===== config.mk =====
export PLATFORM = ihp-sg13g2
export DESIGN_NAME = mode_encoder
export DESIGN_NICKNAME = d
export VERILOG_FILES = /design/src/rtl/mode_encoder.sv
export SDC_FILE = /design/constraint.sdc
export NUM_CORES = 1
export LEC_CHECK = 0
export ABC_AREA = 0
export BUFFER_PORTS_ARGS = -buffer_cell sg13g2_buf_4
export CORE_UTILIZATION = 56
export DETAILED_ROUTE_END_ITERATION = 7
export GPL_TIMING_DRIVEN = 0
export PLACE_DENSITY = 0.79
export REMOVE_ABC_BUFFERS = 1
export SYNTH_ARGS = -nofsm -noshare
export SYNTH_HDL_FRONTEND = slang
export SYNTH_SLANG_ARGS = --single-unit

===== constraint.sdc =====
create_clock -name clk -period 1.55 [get_ports clk]
set_input_delay 0.31 -clock clk [delete_from_list [all_inputs] [get_ports clk]]
set_output_delay 0.31 -clock clk [all_outputs]
set_load 0.1 [all_outputs]

===== src/rtl/mode_encoder.sv =====
// mode_encoder: registered one-hot / priority / round-robin encoder with valid-ready handshake
// Ports: clk; rst_n (async, active low); in_valid/in_ready/A/mode form the input handshake;
//        out_valid/out_ready/O/hit/count form the registered result handshake.
module mode_encoder #(
   parameter int N = 8,
   localparam int W = (N > 1) ? $clog2(N) : 1,
   localparam int CW = $clog2(N + 1)
) (
   input  logic          clk,
   input  logic          rst_n,
   input  logic          in_valid,
   output logic          in_ready,
   input  logic [N-1:0]  A,
   input  logic [1:0]    mode,
   output logic          out_valid,
   input  logic          out_ready,
   output logic [W-1:0]  O,
   output logic          hit,
   output logic [CW-1:0] count
);
   logic [W-1:0] ptr_q, ptr_d, o_q, o_d, hi, lo, rr;
   logic [CW-1:0] count_q, count_d;
   logic hit_q, hit_d, valid_q, valid_d, cap;
   int j;
   assign in_ready = !valid_q || out_ready;
   assign cap = in_valid && in_ready;
   always_comb begin
      count_d = '0;
      hi = '0;
      lo = '0;
      rr = '0;
      j = 0;
      for (int i = 0; i < N; i++) begin
         count_d = count_d + CW'(A[i]);
         if (A[i]) hi = W'(i);
      end
      // descending scans: the last match written is the first one in search order
      for (int i = N - 1; i >= 0; i--) begin
         if (A[i]) lo = W'(i);
         j = int'(ptr_q) + i;
         j = (j >= N) ? j - N : j;
         if (A[j]) rr = W'(j);
      end
      hit_d = (mode == 2'b00) ? (count_d == CW'(1)) : (count_d != '0);
      o_d = (mode == 2'b00) ? (hit_d ? lo : '0) :
            (mode == 2'b01) ? hi :
            (mode == 2'b10) ? lo : rr;
      ptr_d = (cap && mode == 2'b11 && hit_d) ? ((rr == W'(N - 1)) ? '0 : rr + W'(1)) : ptr_q;
      valid_d = cap ? 1'b1 : (out_ready ? 1'b0 : valid_q);
   end
   always_ff @(posedge clk or negedge rst_n) begin
      if (!rst_n) begin
         ptr_q <= '0;
         o_q <= '0;
         hit_q <= 1'b0;
         count_q <= '0;
         valid_q <= 1'b0;
      end else begin
         ptr_q <= ptr_d;
         valid_q <= valid_d;
         if (cap) begin
            o_q <= o_d;
            hit_q <= hit_d;
            count_q <= count_d;
         end
      end
   end
   assign out_valid = valid_q;
   assign O = o_q;
   assign hit = hit_q;
   assign count = count_q;
endmodule


==> results of run 1 <==
==> tightest hold or removal path, delay by kind of cell (launching register included) <==
family,cells,cell delay (ns)
flip-flops,1,0.19
AND/OR/NAND/NOR,1,0.04
AO/OA/AOI/OAI,1,0.04
==> how the worst min path moves through the flow <==
stage | from | end | slack [ns] | depth (start not counted)
6_report | count[1] | count[1] | 0.30 | 2
5_1_grt | count[1] | count[1] | 0.32 | 2
4_1_cts | count[1] | count[1] | 0.30 | 2
3_5_place_dp | count[1] | count[1] | 0.29 | 2
3_3_place_gp | count[1] | count[1] | 0.28 | 2
2_1_floorplan | rst_n | O[0] | 0.41 | 0
==> layout make-up <==
type                    instances  area, um^2  share of cell area
multi-input cells             234        2631              0.5501
repair buffers                111        1450              0.3031
flip-flops and latches         12       593.3              0.1241
inverters                      12       65.32             0.01366
clock buffers                   3       43.55            0.009105
==> flip-flops by register name, indices dropped and copies added (netlist names) <==
signal and cells:
hit 1, count 4, out_valid 1, O 3, ptr_q 3
==> per-layer routing <==
metal,vias up,GRT usage,share of wire,wire length (um)
Metal5,-,0,0.0038,41
Metal2,1189,0.2479,0.44,4690
Metal1,1202,-,-,-
Metal3,295,0.1372,0.38,4037
Metal4,10,0.02247,0.18,1903
==> power by group <==
part / switching [mW] / internal, mW
clock: 0.0615 / 0.0712
combinational: 1.41 / 1.22
sequential: 0.0539 / 0.542
total: 1.53 / 1.84
==> cells by family after synthesis <==
kind of cell	Yosys count	synth area share
buffers and inverters	37	0.1047
muxes	22	0.1629
AOI/OAI and AO/OA	76	0.2123
DFF	12	0.1654
and+or+nand+nor	124	0.3058
xor gates and xnor gates	12	0.04901
==> cell usage after synthesis (all sizes together) <==
master   n  share of area
nand4    6          0.018
mux2    13          0.066
nand3b   1         0.0036
nand2b  14          0.036
or2     10          0.026
a221oi   6          0.025
o21ai   33          0.084
nor4     4          0.012
nand3   10          0.026
a21o     4          0.014
and3     1         0.0036
dfrbpq  12           0.17
nor2b   15          0.038
a22oi   10          0.031
and2    11          0.028
a21oi   23          0.059
xnor2   10          0.041
nor3     9          0.023
xor2     2         0.0082
mux4     9          0.096
or4      1         0.0041
inv     12          0.018
nand2   20          0.042
nor2    22          0.046
buf     25          0.086
==> repair_timing <==
action                                  in CTS  in global routing
pin swaps                                   23                 13
gates resized for setup                     53                 23
endpoints found under the setup margin      11                  8
setup buffers                               34                 17
==> stage by stage <==
step                      setup TNS (ns)  worst slack (ns)  hold WS (ns)
final                            -0.7913           -0.1842        0.2983
after CTS                              0          0.002306        0.2981
after global placement            -4.434           -0.7909        0.2806
after detailed placement          -4.795           -0.6014        0.2854
after floorplan                   -4.189           -0.5176        0.4068
after global routing              -1.297           -0.2420        0.3162
==> impl_metrics.json, run 1 <==
{
  "gp_congestion": 0.4706,
  "setup_slack_ns": -0.1842,
  "cts_buffer_depth": 2,
  "startpoint": "A[4]",
  "ys_seq_elements": 12,
  "maxSlewHeadroom": 0.9009,
  "dpl_cell_area_um2": 3865,
  "die_w_um": 114.7,
  "std_cell_rows": 20,
  "max_clock_freq_mhz": 576.6,
  "clock-sinks": 12,
  "total_power_mw": 3.366,
  "drcViolationCount": 0,
  "r2r_setup_slack_ns": -0.18,
  "grt_start_max_net_pins": 9,
  "drv_slew": 0,
  "num_vias": 2696,
  "crit_cells": 11,
  "grt_pass1_wl_um": 14640,
  "syn_to_final_growth_pct": 34.56,
  "syn_area_um2": 3554,
  "worst_ep_arrival_time_ns": 1.78,
  "final_common_cell": "buf_1",
  "fin_area_um2": 4783,
  "dpl.hpwl_um": 6165,
  "drt_iter0_drc": 454,
  "crit_fanout": 8,
  "clockRootBuffer": "buf_4",
  "hold_violations": 0,
  "fanout_violations": 0,
  "cts_tree": "done",
  "tightest_slew_ns": 0.2485,
  "setup_viol": 6,
  "ant_nets": 0,
  "critPathKind": "in -> reg",
  "path_clk_slew_ns": 0.05,
  "n_tap_cell": 0,
  "yosys_warnings": 1,
  "outcome": "finished with violations",
  "path_cells": "buf_4 > buf_1 > mux4_1 > or2_1 > a21o_1 > o21ai_1 > o21ai_1 > o21ai_1 > buf_2 > a221oi_1 > nand2b_1",
  "r2r_end": "O[1]",
  "ios": 24,
  "cts_max_level": 1,
  "power_density_nw_per_um2": 703.8,
  "required_ns": 1.60,
  "rsz0062_at_grt": "true",
  "fin_cells": 372,
  "die_h_um": 114.7,
  "antenna_found_initial": 0,
  "cts-buffers-inserted": 3,
  "io_buffers": 23,
  "n_fill_cell": 219,
  "max_stage_delay_ns": 0.26,
  "wl_per_cell_um": 28.69,
  "viasPerCell": 7.247,
  "fin_crit_sh": 1.119,
  "core_um2": 5988,
  "maxCapViolCount": 0,
  "synth_seq_area_share": 0.1654,
  "antennaDiodeCount": 0,
  "start_kind": "input port",
  "start_util": 0.5936,
  "cp_top_family": "compound AO/OA/AOI/OAI gates",
  "first_pass_iters": 6,
  "period_minus_slack_ns": 1.734,
  "layout-drive-gt1-share": 0.2097,
  "placed_cells": 320,
  "violations": "setup timing",
  "grt_pass1_vias": 2364,
  "worstHoldPathType": "reg -> reg",
  "crit_end": "O[1]",
  "clkLatencyLatePin_ns": 0.17,
  "cts_hold_repair.buffers": 0,
  "syn_inst": 283,
  "routed_wl_um": 10670,
  "skew_ns": 0.006085,
  "rr_startpoint": "ptr_q[2]",
  "ys_types": 31,
  "reg2reg_depth": 11,
  "die-area_um2": 13150,
  "grt.total_usage": 0.09783,
  "critPathSlowestCell": "mux4_1",
  "ir_drop_v": 0.006722,
  "avgSynthCellArea_um2": 12.56,
  "leakage_nw": 125.9,
  "gr-total-overflow": 0,
  "layout_common_cells": "buf_1, o21ai_1, buf_4",
  "post-route-util": 0.7988,
  "crit_top_cell": "o21ai_1",
  "crit_buf_inv": 3,
  "fin_nets": 388,
  "endpoint_kind": "flip-flop"
}
(Power assumes the default switching activity.)
==> run 2, diff against run 1 <==
Settings changed: CORE_MARGIN set to 20, SETUP_SLACK_MARGIN set to 0.3.
==> run 2 against run 1 <==
Against the previous run:
- die area grew 8.9%
- sequential share of layout area fell by 0.13 points
- utilization grew 0.12 points
- wire length down 7.4%
- the flow still finishes with violations (setup timing)
- power up 2.1%
- largest cell class unchanged
- register-to-register slack improved by 0.09 ns
==> impl_metrics.json, run 2 (synthesized netlist as in run 1, its figures left out) <==
{
  "die-area_um2": 14320,
  "leakage_nw": 124.8,
  "max_stage_delay_ns": 0.24,
  "pwr-share-comb": 0.797,
  "endpoint_kind": "flip-flop",
  "period_minus_slack_ns": 1.643,
  "wl_per_cell_um": 27.60,
  "ir_drop_v": 0.007515,
  "pre_cts_slack_ns": -0.5963,
  "p_int_mw": 1.931,
  "fin_crit_sh": 1.060,
  "maxSlewHeadroom": 0.9014,
  "syn_to_final_growth_pct": 34.76,
  "hold-worst-slack_ns": 0.2928,
  "sw_frac_of_total": 0.4379,
  "cp_top_family": "compound AO/OA/AOI/OAI gates",
  "violations": "setup timing",
  "ant_nets": 0,
  "skew_ns": 0.005900,
  "placed_cells": 320,
  "viasPerCell": 7.182,
  "layout-drive-gt1-share": 0.2346,
  "first_pass_iters": 5,
  "grt.busiest_layer": "Metal2",
  "largest_reg_flops": 4,
  "dpl.hpwl_um": 6201,
  "gr-total-overflow": 0,
  "grt.total_usage": 0.09334,
  "cts_buffer_depth": 2,
  "grt_pass1_wl_um": 15160,
  "worst_ep_arrival_time_ns": 1.69,
  "use_metal3": 0.1280,
  "use_metal2": 0.2470,
  "p_switching_mw": 1.504,
  "routed_wl_um": 9880,
  "crit_fanout": 8,
  "drcViolationCount": 0,
  "critPathKind": "reg -> reg",
  "worstHoldPathType": "reg -> reg",
  "antennaDiodeCount": 0,
  "clockRootBuffer": "buf_4",
  "setup_slack_ns": -0.09293,
  "fanout_violations": 0,
  "cts-buffers-inserted": 3,
  "n_tap_cell": 0,
  "path_cells": "buf_2 > buf_8 > buf_8 > mux4_1 > nand2b_1 > a21o_1 > o21ai_1 > o21ai_1 > o21ai_1 > buf_2 > a221oi_1 > nand2b_1",
  "required_ns": 1.60,
  "cts_max_level": 1,
  "metal4_usage": 0.01619,
  "max_clock_freq_mhz": 608.7,
  "path_clk_slew_ns": 0.05,
  "start_util": 0.5936,
  "die_w_um": 119.7,
  "maxCapViolCount": 0,
  "std_cell_rows": 20,
  "fin_cells": 358,
  "crit_buf_inv": 4,
  "ios": 24,
  "cts_hold_repair.buffers": 0,
  "hold_violations": 0,
  "start_kind": "flip-flop",
  "drt_iter0_drc": 331,
  "clkLatencyLatePin_ns": 0.17,
  "clock-sinks": 12,
  "clkPwrFrac": 0.038,
  "crit_top_cell": "o21ai_1",
  "seqPwrFrac": 0.165,
  "critPathSlowestCell": "mux4_1",
  "grt_start_max_net_pins": 9,
  "cts_tree": "done",
  "num_vias": 2571,
  "drv_slew": 0,
  "rsz0062_at_grt": "true",
  "io_buffers": 23,
  "power_density_nw_per_um2": 717.2,
  "antenna_found_initial": 0,
  "gp_congestion": 0.4648,
  "layout_common_cells": "o21ai_1, buf_1, buf_4",
  "grt_pass1_vias": 2358,
  "fin_nets": 374,
  "setup_viol": 6,
  "tightest_slew_ns": 0.2473,
  "core_um2": 5988,
  "die_h_um": 119.7,
  "outcome": "finished with violations"
}
==> run 2: per-layer routing <==
layer   part of all wire  routed length [um]
Metal3              0.39                3812
Metal4              0.14                1422
Metal5            0.0017                  17
Metal2              0.47                4628
==> run 2: path summary, 6_finish.rpt <==
| path | startpoint | to | cells after the start | slack (ns) |
|---|---|---|---|---|
| worst min register to register | count[1] | count[1] | 2 | 0.29 |
| worst min-delay path | count[1] | count[1] | 2 | 0.29 |
| min in group asynchronous | rst_n | out_valid | 2 | 0.48 |
| max in group asynchronous | rst_n | ptr_q[1] | 3 | 0.78 |
| worst max-delay path | ptr_q[2] | O[1] | 12 | -0.09 |
| worst max register to register | ptr_q[2] | O[1] | 12 | -0.09 |
==> run 2: timing repair <==
| item | in CTS | in global routing |
|---|---|---|
| setup buffers | 30 | 5 |
| pin swaps | 28 | 18 |
| setup endpoints to repair | 11 | 11 |
| gates resized for setup | 87 | 8 |
==> run 2: tightest hold or removal path, delay by kind of cell, from the launching register on <==
family	cells	cell delay, ns
flip-flops	1	0.18
AND/OR/NAND/NOR	1	0.04
AO/OA/AOI/OAI	1	0.04
==> run 2: per-stage QoR <==
step	TNS (ns)	instance area, um^2	power [mW]	util
after floorplan	-4.189	3248	2.111	-
after global routing	-1.007	4790	3.605	0.8000
after CTS	-0.06491	4690	3.198	0.7833
final	-0.4039	4790	3.435	0.8000
after global placement	-4.363	3582	2.472	0.5982
after detailed placement	-4.881	3865	2.555	0.6455
==> run 2: area by class of cell <==
cell class                      instances  area, um^2
Multi-Input combinational cell        234        2665
Timing Repair Buffer                   97        1428
Fill cell                             233        1198
Sequential cell                        12       587.9
Inverter                               12       65.32
Clock buffer                            3       43.55
==> run 2: power groups by stage <==
stage	combinational, mW	clock (mW)	sequential [mW]
final	2.74	0.132	0.565
after global placement	1.68	0	0.789
after floorplan	1.20	0	0.913
after CTS	2.50	0.133	0.564
after detailed placement	1.99	0	0.563
after global routing	2.89	0.141	0.571
==> run 3, diff against run 2 <==
Settings changed: CTS_BUF_LIST set to sg13g2_buf_16.
==> run 3 against run 2 <==
Against the previous run:
- the run still ends with setup timing unresolved
- power increased by 12%
- cell count rose by 5.0%
- critical path depth unchanged
- non-clock buffer count increased by 18
- maximum frequency shrank 7.5%
- combinational power up 7%
- register-to-register slack got worse by 0.13 ns
- via count rose by 11%
- clock skew shrank 0.0049 ns
- count of clock-buffer cells in the layout is the same
- utilization increased by 6.8 points
- largest cell class unchanged
- largest power group unchanged
- highest routed layer unchanged
==> impl_metrics.json, run 3 (synthesized netlist as in run 1, its figures left out) <==
{
  "die_h_um": 119.7,
  "layout_common_cells": "buf_1, o21ai_1, buf_4",
  "wl_metal4_um": 2179,
  "wl_metal3_um": 4635,
  "num_vias": 2854,
  "grt_pass1_vias": 2563,
  "grt.total_usage": 0.1105,
  "sw_frac_of_total": 0.4271,
  "syn_to_final_growth_pct": 46.20,
  "rsz0062_at_grt": "true",
  "drv_slew": 0,
  "routed_wl_um": 12100,
  "power_density_nw_per_um2": 742.9,
  "fanout_violations": 0,
  "largest_reg_flops": 4,
  "dpl.hpwl_um": 6201,
  "violations": "setup timing",
  "gr-total-overflow": 0,
  "cts-buffers-inserted": 3,
  "fin_cells": 376,
  "ant_nets": 0,
  "maxCapViolCount": 0,
  "path_clk_slew_ns": 0.02,
  "cts_buffer_depth": 2,
  "start_util": 0.5936,
  "maxSlewHeadroom": 0.8906,
  "cts_hold_repair.buffers": 0,
  "max_clock_freq_mhz": 563.2,
  "grt_start_max_net_pins": 9,
  "core_um2": 5988,
  "die-area_um2": 14320,
  "drt_iter0_drc": 357,
  "worstHoldPathType": "reg -> reg",
  "gp_congestion": 0.4648,
  "endpoint_kind": "flip-flop",
  "ir_drop_v": 0.01012,
  "grt_pass1_wl_um": 17680,
  "layout-drive-gt1-share": 0.2394,
  "fin_nets": 392,
  "first_pass_iters": 5,
  "die_w_um": 119.7,
  "wl_per_cell_um": 32.18,
  "start_kind": "input port",
  "seqPwrFrac": 0.147,
  "leakage_nw": 116.3,
  "clkLatencyLatePin_ns": 0.12,
  "required_ns": 1.54,
  "p_switching_mw": 1.649,
  "drcViolationCount": 0,
  "antennaDiodeCount": 0,
  "n_tap_cell": 0,
  "post-route-util": 0.8679,
  "pwr-share-comb": 0.758,
  "crit_fanout": 6,
  "viasPerCell": 7.590,
  "ios": 24,
  "critPathKind": "in -> reg",
  "final_common_cell": "buf_1",
  "wl_metal2_um": 5234,
  "skew_ns": 0.0009810,
  "io_buffers": 23,
  "setup_slack_ns": -0.2257,
  "n_fill_cell": 176,
  "tightest_slew_ns": 0.2744,
  "outcome": "finished with violations",
  "fin_crit_sh": 1.146,
  "cts_tree": "done",
  "worst_ep_arrival_time_ns": 1.77,
  "placed_cells": 320,
  "clkPwrFrac": 0.095,
  "setup_viol": 10,
  "period_minus_slack_ns": 1.776,
  "std_cell_rows": 20,
  "cts_max_level": 1,
  "clockRootBuffer": "buf_16",
  "p_int_mw": 2.211,
  "hold_violations": 0,
  "antenna_found_initial": 0,
  "clock-sinks": 12
}
==> run 3: cell count changes in the layout (fill, tap and decap cells not counted), moves of 2 or more <==
cell and delta:
buf_1 +13, buf_16 +7, buf_2 -3, nor2_1 -2, nor2_2 +2
==> run 3: layer usage <==
metal / vias to the layer above / part of all wire / track usage
Metal4: 12 / 0.18 / 0.02260
Metal2: 1284 / 0.43 / 0.2922
Metal3: 346 / 0.38 / 0.1490
Metal1: 1212 / - / -
Metal5: - / 0.0042 / 0
==> run 3: final timing paths <==
kind	startpoint	endpoint	slack [ns]	depth (start not counted)
max in group asynchronous	rst_n	ptr_q[0]	0.74	3
setup reg to reg	ptr_q[1]	ptr_q[1]	-0.22	10
setup / recovery	A[6]	ptr_q[2]	-0.23	12
hold reg to reg	count[1]	count[1]	0.30	2
hold / removal	count[1]	count[1]	0.30	2
min in group asynchronous	rst_n	out_valid	0.53	2
==> run 3: layout make-up <==
type | count | area (um^2) | area share
clock buffer | 3 | 136.1 | 0.02619
inverter | 12 | 65.32 | 0.01257
multi-input combinational | 234 | 2664 | 0.5126
sequential | 12 | 587.9 | 0.1131
timing repair buffer | 115 | 1744 | 0.3355
==> run 3: metrics by stage <==
stage	setup slack, ns	hold WS, ns	power (mW)	TNS, ns	area, um^2
global placement	-0.7794	0.2807	2.472	-4.363	3582
detailed placement	-0.5963	0.2820	2.555	-4.881	3865
CTS	-0.06130	0.2887	3.500	-0.2377	5037
floorplan	-0.5176	0.4068	2.111	-4.189	3248
global route	-0.2860	0.3229	3.981	-2.141	5196
finish	-0.2257	0.2954	3.861	-1.521	5196
==> run 3: power groups by stage <==
stage               clock [mW]  sequential [mW]  combinational (mW)
finish                   0.367            0.567                2.93
global route             0.379            0.574                3.03
CTS                      0.369            0.568                2.56
detailed placement           0            0.563                1.99
global placement             0            0.789                1.68
floorplan                    0            0.913                1.20
==> run 3: worst max-delay path, cell delays in order <==
cell	delay (ns)
buf_8	0.06
buf_16	0.07
buf_1	0.08
inv_1	0.11
o21ai_1	0.21
and2_1	0.14
o21ai_1	0.07
a221oi_1	0.19
o21ai_1	0.20
buf_1	0.12
a22oi_1	0.12
nand3_1	0.09
==> run 3: repair_timing <==
action | in CTS | in global routing
pin swaps | 29 | 18
setup buffers | 43 | 10
endpoints found under the setup margin | 11 | 11
resized for setup | 98 | 13
